File: config.mk
export PLATFORM = ihp-sg13g2
export DESIGN_NAME = scan_test_ctrl
export DESIGN_NICKNAME = d
export VERILOG_FILES = /design/src/rtl/scan_ctrl_pkg.sv /design/src/rtl/scan_test_ctrl.sv
export SDC_FILE = /design/constraint.sdc
export NUM_CORES = 1
export LEC_CHECK = 0
export ABC_AREA = 0
export BUFFER_PORTS_ARGS = -buffer_cell sg13g2_buf_2
export CAP_MARGIN = 40
export CORE_MARGIN = 18
export CORE_UTILIZATION = 30
export CTS_BUF_LIST = sg13g2_buf_4
export CTS_CLUSTER_SIZE = 6
export DETAILED_ROUTE_END_ITERATION = 7
export HOLD_SLACK_MARGIN = 0.03
export PLACE_DENSITY = 0.47
export SETUP_SLACK_MARGIN = 0.3
export SLEW_MARGIN = 20
export SYNTH_ARGS = -nofsm -noshare
export SYNTH_HDL_FRONTEND = slang
export SYNTH_SLANG_ARGS = --single-unit
File: constraint.sdc
create_clock -name clk -period 3.21 [get_ports clk]
set_clock_uncertainty 0.1 [all_clocks]
set_input_delay 0.4815 -clock clk [delete_from_list [all_inputs] [get_ports clk]]
set_output_delay 0.4815 -clock clk [all_outputs]
set_load 0.1 [all_outputs]
File: src/rtl/scan_ctrl_pkg.sv
// Shared state encoding for the single-chain scan test sequencer.
package scan_ctrl_pkg;

  localparam int STATE_W = 3;

  typedef enum logic [STATE_W-1:0] {
    IDLE      = 3'd0,
    SHIFT_IN  = 3'd1,
    CAPTURE   = 3'd2,
    SHIFT_OUT = 3'd3,
    DONE      = 3'd4
  } scan_state_t;

endpackage

File: src/rtl/scan_test_ctrl.sv
// Load/capture/unload sequencer for one scan chain; done 2*CHAIN_LEN+1 edges after the accept edge.
// start is only honoured in IDLE; requests while busy are dropped, never queued.
module scan_test_ctrl
  import scan_ctrl_pkg::*;
#(
  parameter int CHAIN_LEN = 8,
  parameter int CNT_W     = $clog2(CHAIN_LEN)
) (
  input  logic                 clk,
  input  logic                 reset,
  input  logic                 start,
  input  logic [CHAIN_LEN-1:0] pattern,
  input  logic [CHAIN_LEN-1:0] expected,
  input  logic                 chain_out,
  output logic                 scan_en,
  output logic                 scan_in,
  output logic                 busy,
  output logic                 done,
  output logic                 pass,
  output logic [CHAIN_LEN-1:0] captured
);

  localparam logic [CNT_W-1:0] LAST = CNT_W'(CHAIN_LEN - 1);

  scan_state_t          state_q, state_d;
  logic [CNT_W-1:0]     cnt_q, cnt_d;
  logic [CHAIN_LEN-1:0] pat_q, pat_d;
  logic [CHAIN_LEN-1:0] exp_q, exp_d;
  logic                 scan_en_d, scan_in_d, busy_d, done_d, pass_d;
  logic [CHAIN_LEN-1:0] captured_d;
  logic [CNT_W-1:0]     cnt_inc, nxt_idx, cur_idx;

  always_ff @(posedge clk or negedge reset) begin
    if (!reset) begin
      state_q  <= IDLE;
      cnt_q    <= '0;
      pat_q    <= '0;
      exp_q    <= '0;
      scan_en  <= 1'b0;
      scan_in  <= 1'b0;
      busy     <= 1'b0;
      done     <= 1'b0;
      pass     <= 1'b0;
      captured <= '0;
    end else begin
      state_q  <= state_d;
      cnt_q    <= cnt_d;
      pat_q    <= pat_d;
      exp_q    <= exp_d;
      scan_en  <= scan_en_d;
      scan_in  <= scan_in_d;
      busy     <= busy_d;
      done     <= done_d;
      pass     <= pass_d;
      captured <= captured_d;
    end
  end

  // Outputs are registered, so each branch computes what the next cycle drives.
  always_comb begin
    state_d    = state_q;
    cnt_d      = cnt_q;
    pat_d      = pat_q;
    exp_d      = exp_q;
    scan_en_d  = scan_en;
    scan_in_d  = scan_in;
    busy_d     = busy;
    done_d     = 1'b0;
    pass_d     = pass;
    captured_d = captured;
    cnt_inc    = cnt_q + 1'b1;
    nxt_idx    = LAST - cnt_inc;
    cur_idx    = LAST - cnt_q;

    unique case (state_q)
      IDLE: begin
        scan_en_d = 1'b0;
        scan_in_d = 1'b0;
        busy_d    = 1'b0;
        if (start) begin
          state_d    = SHIFT_IN;
          pat_d      = pattern;
          exp_d      = expected;
          cnt_d      = '0;
          scan_en_d  = 1'b1;
          scan_in_d  = pattern[CHAIN_LEN-1];
          busy_d     = 1'b1;
          pass_d     = 1'b0;
          captured_d = '0;
        end
      end

      SHIFT_IN: begin
        if (cnt_q == LAST) begin
          state_d   = CAPTURE;
          cnt_d     = '0;
          scan_en_d = 1'b0;
          scan_in_d = 1'b0;
        end else begin
          cnt_d     = cnt_inc;
          scan_in_d = pat_q[nxt_idx];
        end
      end

      CAPTURE: begin
        state_d   = SHIFT_OUT;
        cnt_d     = '0;
        scan_en_d = 1'b1;
        scan_in_d = 1'b0;
      end

      SHIFT_OUT: begin
        // chain_out is the tail q before this edge shifts, so it is the bit for cur_idx.
        captured_d[cur_idx] = chain_out;
        if (cnt_q == LAST) begin
          state_d = DONE;
          cnt_d   = '0;
          busy_d  = 1'b0;
          done_d  = 1'b1;
          pass_d  = (captured_d == exp_q);
        end else begin
          cnt_d = cnt_inc;
        end
      end

      DONE: begin
        // scan_en stays high through DONE; the chain is don't-care once unloaded.
        state_d   = IDLE;
        scan_en_d = 1'b0;
        scan_in_d = 1'b0;
        busy_d    = 1'b0;
      end

      default: begin
        state_d   = IDLE;
        cnt_d     = '0;
        scan_en_d = 1'b0;
        scan_in_d = 1'b0;
        busy_d    = 1'b0;
      end
    endcase
  end

endmodule

==> results.toml, run 1 <==
[sta]
slew_violations = 0
max_freq_mhz = 671.4
hold_violations = 0
maxSlewHeadroom_pct = 83.65
min_period_over_period_pct = 46.40
drv_fanout = 0
finalSetupTns_ps = 0
finalSetupViolations = 0
worst_pin_slew_ps = 410.0
period_minus_slack_ps = 1489
rsz0062_at_grt = "no"

[route]
ant_nets = 0
vias = 1478
wirelength_mm = 6.711
vias_per_cell = 5.912
drc = 0
drt_pass1_iterations = 4
drt_iter0_markers = 93
wl_per_cell_um = 26.84

[floorplanning]
die_x_um = 144.2
coreArea_sq_mm = 0.01138
start_util_pct = 30.85
die_h_um = 144.2
tapCellCount = 0
die_area_sq_mm = 0.02079
io_pins = 33
row_count = 28

[placement]
dpl-instance-area_sq_mm = 0.003712
place_hpwl_mm = 5.207
post-place-cells = 235
place_congestion = 0.4701
port_buffers = 32

[synthesis]
yosys_warnings = 1
ys_seq_area_share_pct = 47.44
yosys.area.top_type = "dfrbpq_1"
synth_top_cells_by_area = "dfrbpq_1, mux2_1, o21ai_1, nor2b_1, buf_4"
syn_area_sq_mm = 0.003511
synth.avg_cell_area_sq_um = 17.82
ys_types = 31
synth_top_area_share_pct = 47.44
synth_nets = 217
synthFlopType = "dfrbpq_1"
syn-instance-count = 197
ys_ff_latch = 34

[layout]
final_cell_mix = "dfrbpq_1, buf_2, o21ai_1"
drive_gt1_share_pct = 17.60
final_common_cell = "dfrbpq_1"
diodes = 0
final_util_pct = 34.06
area_delta_synth_final_pct = 10.39
fillers = 760
final_cells = 250
fin_nets = 266
postLayoutCellArea_sq_mm = 0.003876

[status]
status = "finished clean"

[power_and_ir_drop]
p_int_uw = 1247
p_leak_uw = 0.4830
pwr-share-clk_pct = 11.0
power_frac_comb_pct = 41.4
seq_power_share_pct = 47.6
ir_drop_mv = 5.223
p_per_area_mw_per_mm2 = 504.1
p_sw_share_pct = 36.15
p_switching_uw = 706.2

[clock_network]
clk_pin_slew_ps = 40
postCtsSetupRepairBufs = 0
h-tree-depth = 3
ctsHoldBuffers = 0
cts_sinks = 34
cts_root_buf = "buf_4"
cts_buffer_depth = 2
numCtsBuffers = 9
ctsResizeCount = 0
clk_latency_ps = 230
cts_tree = "built"

[min_path]
whs_path_depth = 2
hp-class = "register to register"

[critical_path]
start_kind = "register"
cp.required_ps = 3220
path_class = "register to register"
worst_path_dominant_cell_family = "simple AND/OR/NAND/NOR gates"
critical_path_cell_count = 6
worst-path-buf-inv = 2
reg2regPathDepth = 6
crit_arrival_ps = 1500
crit_chain = "buf_1 > buf_1 > nand4_1 > a221oi_1 > nand4_1 > o21ai_1"
cp_max_fo = 6
slowest_delay_ps = 270
cp-end-kind = "register"
cp_slowest_cell = "nand4_1"

[global_routing]
grt_pass1_vias = 1608
overflow = 0
grt_pass1_wl_mm = 10.84
antenna_found_initial = 0
grt_start_max_net_pins = 9
grt_usage_pct = 4.800

[flow_run]
cap_violations = 0
synthesized netlist by cell type (2+ instances only):
library cell / instances
and3_1: 2
nand3_1: 5
a21oi_1: 5
mux2_1: 20
a221oi_1: 3
nor4_1: 3
a22oi_1: 2
buf_4: 6
nand2_1: 5
dfrbpq_1: 34
buf_8: 3
o21ai_1: 29
nand2b_1: 6
nor3_1: 7
buf_1: 2
nand4_1: 5
nand3b_1: 5
inv_1: 11
nor2_1: 12
and2_1: 3
a21o_1: 2
xor2_1: 3
nor2b_1: 11
xnor2_1: 6
metrics by stage:
stage,total power [uW],setup slack (ps),hold slack (ps)
global route,2087,1492,232.8
detailed placement,1755,1472,200.7
floorplan,1630,1786,198.8
global placement,1754,1496,197.4
CTS,1976,1697,210.4
finish,1954,1721,209.2
state kept, by name (all words and copies together), names as in the netlist:
register,flops
pat_q,7
pass,1
captured,8
busy,1
state_q,3
scan_in,1
cnt_q,3
exp_q,8
done,1
scan_en,1
power groups by stage:
stage / Clock [uW] / Sequential (uW) / Combinational (uW)
after floorplan: 0 / 1100 / 534
after global placement: 0 / 941 / 813
after detailed placement: 0 / 942 / 813
after CTS: 224 / 935 / 817
after global routing: 244 / 956 / 888
final: 216 / 929 / 809
routing by layer:
metal	wire [um]	share of wire [%]	global-route usage [%]
Metal2	3545	53	12.05
Metal3	3071	46	7.687
Metal5	0	0	0
Metal4	95	1.4	0
tightest hold or removal path, stage by stage, from the launching register on:
cell      delay [ps]
dfrbpq_1         190
nand3_1           40
o21ai_1           40
worst paths after layout:
| kind | endpoint | from | slack, ps |
|---|---|---|---|
| min in group asynchronous | exp_q[5] | reset | 370 |
| max in group asynchronous | scan_en | reset | 2090 |
| hold reg to reg | pass | pass | 210 |
| setup / recovery | pass | cnt_q[0] | 1720 |
| hold / removal | pass | pass | 210 |
| setup reg to reg | pass | cnt_q[0] | 1720 |
area by class of cell:
| cell class | count | area (sq um) | area share, % |
|---|---|---|---|
| sequential | 34 | 1666 | 42.98 |
| multi-input combinational | 139 | 1559 | 40.22 |
| timing repair buffer | 51 | 428.2 | 11.05 |
| clock buffer | 9 | 130.6 | 3.371 |
| inverter | 11 | 59.88 | 1.545 |
| clock inverter | 6 | 32.66 | 0.8427 |
kinds of logic after synthesis:
family | count (synthesis) | synth area share (%)
multiplexers | 20 | 10.34
buffers and inverters | 24 | 8.166
flip-flops | 34 | 47.44
AND/OR/NAND/NOR | 69 | 18.97
AO/OA/AOI/OAI | 41 | 11.37
XOR/XNOR | 9 | 3.721
Power figures use the tool's default switching activity.
==> run 2, diff against run 1 <==
clock period = 1.5 ns   (was 3.21 ns; I/O delays follow)
==> results.toml, run 2 (synthesized netlist as in run 1, its figures left out) <==
[clock_network]
cts_root_buf = "buf_4"
ctsHoldBuffers = 0
clk_latency_ps = 220
numCtsBuffers = 9
cts_tree = "built"
cts_buffer_depth = 2
cts_sinks = 34
h-tree-depth = 3
clk_pin_slew_ps = 50

[critical_path]
r2r_start = "cnt_q[0]"
start_kind = "register"
crit_chain = "buf_8 > nand3b_1 > mux2_1 > and4_1 > nand4_1 > o21ai_1"
cp_slowest_cell = "dfrbpq_2"
reg2regPathDepth = 6
ff2ff_setup_slack_ps = 260
cp.required_ps = 1490
cp_max_fo = 6
cp-end-kind = "register"
path_class = "register to register"
slowest_delay_ps = 220
rr_endpoint = "pass"
crit_arrival_ps = 1230

[global_routing]
grt_pass1_vias = 1669
overflow = 0
grt_pass1_wl_mm = 10.79
antenna_found_initial = 0
grt_usage_pct = 4.682
grt_start_max_net_pins = 9

[min_path]
whs_endpoint = "exp_q[5]"
hp-start = "expected[5]"
hp-class = "input port to register"
whs_path_depth = 2

[route]
drt_pass1_iterations = 4
routed.top_layer = "Metal4"
drc = 0
wirelength_mm = 6.726
vias_per_cell = 5.917
wl_per_cell_um = 25.38
vias = 1568
metal2_length_mm = 3.452
wl_metal3_mm = 3.191
ant_nets = 0
route.metal4.wl_um = 82
drt_iter0_markers = 109

[floorplanning]
row_count = 28
die_x_um = 144.2
die_h_um = 144.2
die_area_sq_mm = 0.02079
tapCellCount = 0
start_util_pct = 30.85
coreArea_sq_mm = 0.01138
io_pins = 33

[sta]
finalSetupViolations = 0
min_period_over_period_pct = 82.94
hold_violations = 0
rsz0062_at_grt = "yes"
finalSetupTns_ps = 0
drv_fanout = 0
max_freq_mhz = 803.8
maxSlewHeadroom_pct = 90.78
period_minus_slack_ps = 1244
slew_violations = 0
worst_pin_slew_ps = 231.2

[placement]
post-place-cells = 241
place_congestion = 0.4731
port_buffers = 32
place_hpwl_mm = 5.130

[layout]
multi_input_area_sq_mm = 0.001579
final_cells = 265
reg_top3 = "captured x8, exp_q x8, pat_q x7"
fillers = 739
ff_latch_area_sq_mm = 0.001682
area_delta_synth_final_pct = 16.69
drive_gt1_share_pct = 26.42
final_cell_mix = "buf_2, o21ai_1, dfrbpq_1"
diodes = 0
final_common_cell = "buf_2"
fin_nets = 281

[power_and_ir_drop]
seq_power_share_pct = 46.3
p_int_uw = 2822
ir_drop_mv = 7.812
p_per_area_mw_per_mm2 = 1067
p_switching_uw = 1548
pwr-share-clk_pct = 10.6
p_leak_uw = 0.4753
p_sw_share_pct = 35.42
power_frac_comb_pct = 43.2

[status]
status = "finished clean"

[flow_run]
cap_violations = 0
[run 2: final cells by class]
| class | count | share of cell area, % |
|---|---|---|
| Sequential cell | 34 | 41.05 |
| Clock buffer | 9 | 3.189 |
| Inverter | 11 | 1.550 |
| Multi-Input combinational cell | 139 | 38.53 |
| Timing Repair Buffer | 66 | 14.88 |
| Clock inverter | 6 | 0.7972 |
[run 2: worst max path at each step]
| stage | from | endpoint | cells after the start |
|---|---|---|---|
| global route | cnt_q[0] | pass | 6 |
| finish | cnt_q[0] | pass | 6 |
| CTS | cnt_q[0] | pass | 6 |
| floorplan | captured[6] | pass | 4 |
| detailed placement | cnt_q[1] | pass | 7 |
| global placement | cnt_q[1] | pass | 7 |
[run 2: metal layers]
metal | track usage [%] | vias to the layer above
Metal4 | 0 | 0
Metal2 | 11.48 | 700
Metal3 | 7.704 | 16
Metal1 | - | 852
Metal5 | 0 | -
[run 2: worst max-delay path, delay by kind of cell, from the launching register on]
family          cells  cell delay, ps
compound gates      1             130
buf+inv             1              90
flops               1             220
mux                 1             170
simple gates        3             400
[run 2: repair_timing]
item                                    4_1_cts  5_1_grt
hold endpoints to repair                      0        0
pin swaps                                     4        5
setup buffers                                 5        4
endpoints found under the setup margin       21       15
resized for setup                            12        6
[run 2: per-stage QoR]
step / power (uW) / area [sq um] / hold slack (ps) / util [%] / setup WS (ps)
floorplan: 3502 / 3524 / 198.8 / - / 321.5
global placement: 3803 / 3790 / 199.8 / 33.31 / 168.9
detailed placement: 3800 / 3790 / 201.7 / 33.31 / 167.5
CTS: 4364 / 4046 / 70.03 / 35.55 / 290.0
global route: 4648 / 4097 / 59.55 / 36.00 / 201.4
finish: 4371 / 4097 / 86.37 / 36.00 / 255.9
[run 2: power groups by stage]
stage          combinational (uW)  clock, uW  sequential [uW]
3_3_place_gp                 1760          0             2040
2_1_floorplan                1150          0             2360
4_1_cts                      1850        480             2030
5_1_grt                      2050        519             2070
3_5_place_dp                 1760          0             2040
6_report                     1890        462             2020
==> run 3, diff against run 2 <==
PLACE_DENSITY = 0.49   (was 0.47)
clock period = 1.1 ns   (was 1.5 ns; I/O delays follow)
==> results.toml, run 3 (synthesized netlist as in run 1, its figures left out) <==
[layout]
multi_input_area_sq_mm = 0.001595
reg_top3 = "captured x8, exp_q x8, pat_q x7"
final_util_pct = 46.52
area_delta_synth_final_pct = 50.80
final_common_cell = "buf_1"
diodes = 0
fin_nets = 343
drive_gt1_share_pct = 29.88
final_cells = 328
ff_latch_area_sq_mm = 0.001696
final_cell_mix = "buf_1, buf_2, o21ai_1"
fillers = 681

[critical_path]
start_kind = "register"
cp_max_fo = 6
path_class = "register to register"
slowest_delay_ps = 220
crit_chain = "buf_1 > and2_1 > nand4_1 > a221oi_1 > nand4_1 > o21ai_1"
cp_slowest_cell = "dfrbpq_2"
cp-end-kind = "register"
cp.required_ps = 1100
crit_top_cell = "nand4_1"
worst-path-buf-inv = 1
crit_arrival_ps = 1210
worst_path_dominant_cell_family = "simple AND/OR/NAND/NOR gates"

[placement]
place_hpwl_mm = 5.480
place_congestion = 0.4747
post-place-cells = 276
port_buffers = 32

[power_and_ir_drop]
p_leak_uw = 0.4264
p_per_area_mw_per_mm2 = 1318
ir_drop_mv = 8.067

[floorplanning]
io_pins = 33
die_x_um = 144.2
start_util_pct = 30.85
coreArea_sq_mm = 0.01138
die_h_um = 144.2
tapCellCount = 0
row_count = 28
die_area_sq_mm = 0.02079

[status]
status = "finished with violations"
violations = "negative setup slack"

[route]
route.metal4.wl_um = 163
wl_metal3_mm = 3.550
vias_per_cell = 5.405
drc = 0
vias = 1773
ant_nets = 0
wl_per_cell_um = 22.85
drt_iter0_markers = 82
drt_pass1_iterations = 4
wirelength_mm = 7.496
metal2_length_mm = 3.782

[sta]
period_minus_slack_ps = 1208
setup_ws_ps = -107.7
drv_fanout = 0
maxSlewHeadroom_pct = 89.98
hold_violations = 0
finalSetupViolations = 2
slew_violations = 0
rsz0062_at_grt = "yes"
min_period_over_period_pct = 109.8
hold-worst-slack_ps = 52.88
worst_pin_slew_ps = 251.1
max_freq_mhz = 828.0

[clock_network]
cts_sinks = 34
numCtsBuffers = 9
clk_pin_slew_ps = 40
cts_buffer_depth = 2
cts_root_buf = "buf_4"
clk_latency_ps = 230
h-tree-depth = 3
cts_tree = "built"

[global_routing]
grt_pass1_wl_mm = 12.33
antenna_found_initial = 0
overflow = 0
grt_usage_pct = 5.321
grt_start_max_net_pins = 9
grt_pass1_vias = 1921

[flow_run]
cap_violations = 0

[min_path]
hp-class = "input port to register"
[run 3: area by class of cell]
class	instances	area share (%)
multi-input combinational	139	30.12
clock inverter	7	0.7197
timing repair buffer	128	33.48
sequential	34	32.04
inverter	11	1.165
clock buffer	9	2.467
[run 3: metal layers]
layer | vias up | part of all wire, % | track usage [%]
Metal2 | 770 | 50 | 12.99
Metal5 | - | 0 | 0
Metal1 | 979 | - | -
Metal3 | 24 | 47 | 8.795
Metal4 | 0 | 2.2 | 0
[run 3: worst min-delay path, delay by kind of cell]
kind | cells | cell delay [ps]
buf+inv | 1 | 60
compound gates | 2 | 130
[run 3: worst paths after layout]
kind	startpoint	end	slack [ps]	depth (start not counted)
min reg2reg	pat_q[6]	pat_q[6]	220	1
max in group asynchronous	reset	exp_q[2]	510	2
min in group asynchronous	reset	captured[1]	70	1
min	pattern[7]	scan_in	50	3
max	cnt_q[2]	pass	-110	6
max reg2reg	cnt_q[2]	pass	-110	6
[run 3: power breakdown]
part           switching [uW]  total (uW)  internal (uW)
clock network             312         631            318
registers                 381        2840           2460
logic                    1620        3500           1880
[run 3: what timing repair did]
action,4_1_cts,5_1_grt
setup buffers,18,3
resized for setup,60,22
hold buffers,15,0
setup endpoints to repair,47,47
endpoints found under the hold margin,15,0
pin swaps,13,2
[run 3: per-stage QoR]
stage / worst slack (ps) / power, uW / setup TNS (ps) / cell area, sq um
finish: -107.7 / 6976 / -132.0 / 5294
global route: -202.2 / 7396 / -938.4 / 5294
CTS: -112.2 / 6880 / -117.1 / 5157
detailed placement: -170.1 / 5399 / -194.0 / 4057
global placement: -170.4 / 5389 / -193.3 / 4057
floorplan: -66.28 / 4972 / -66.28 / 3647
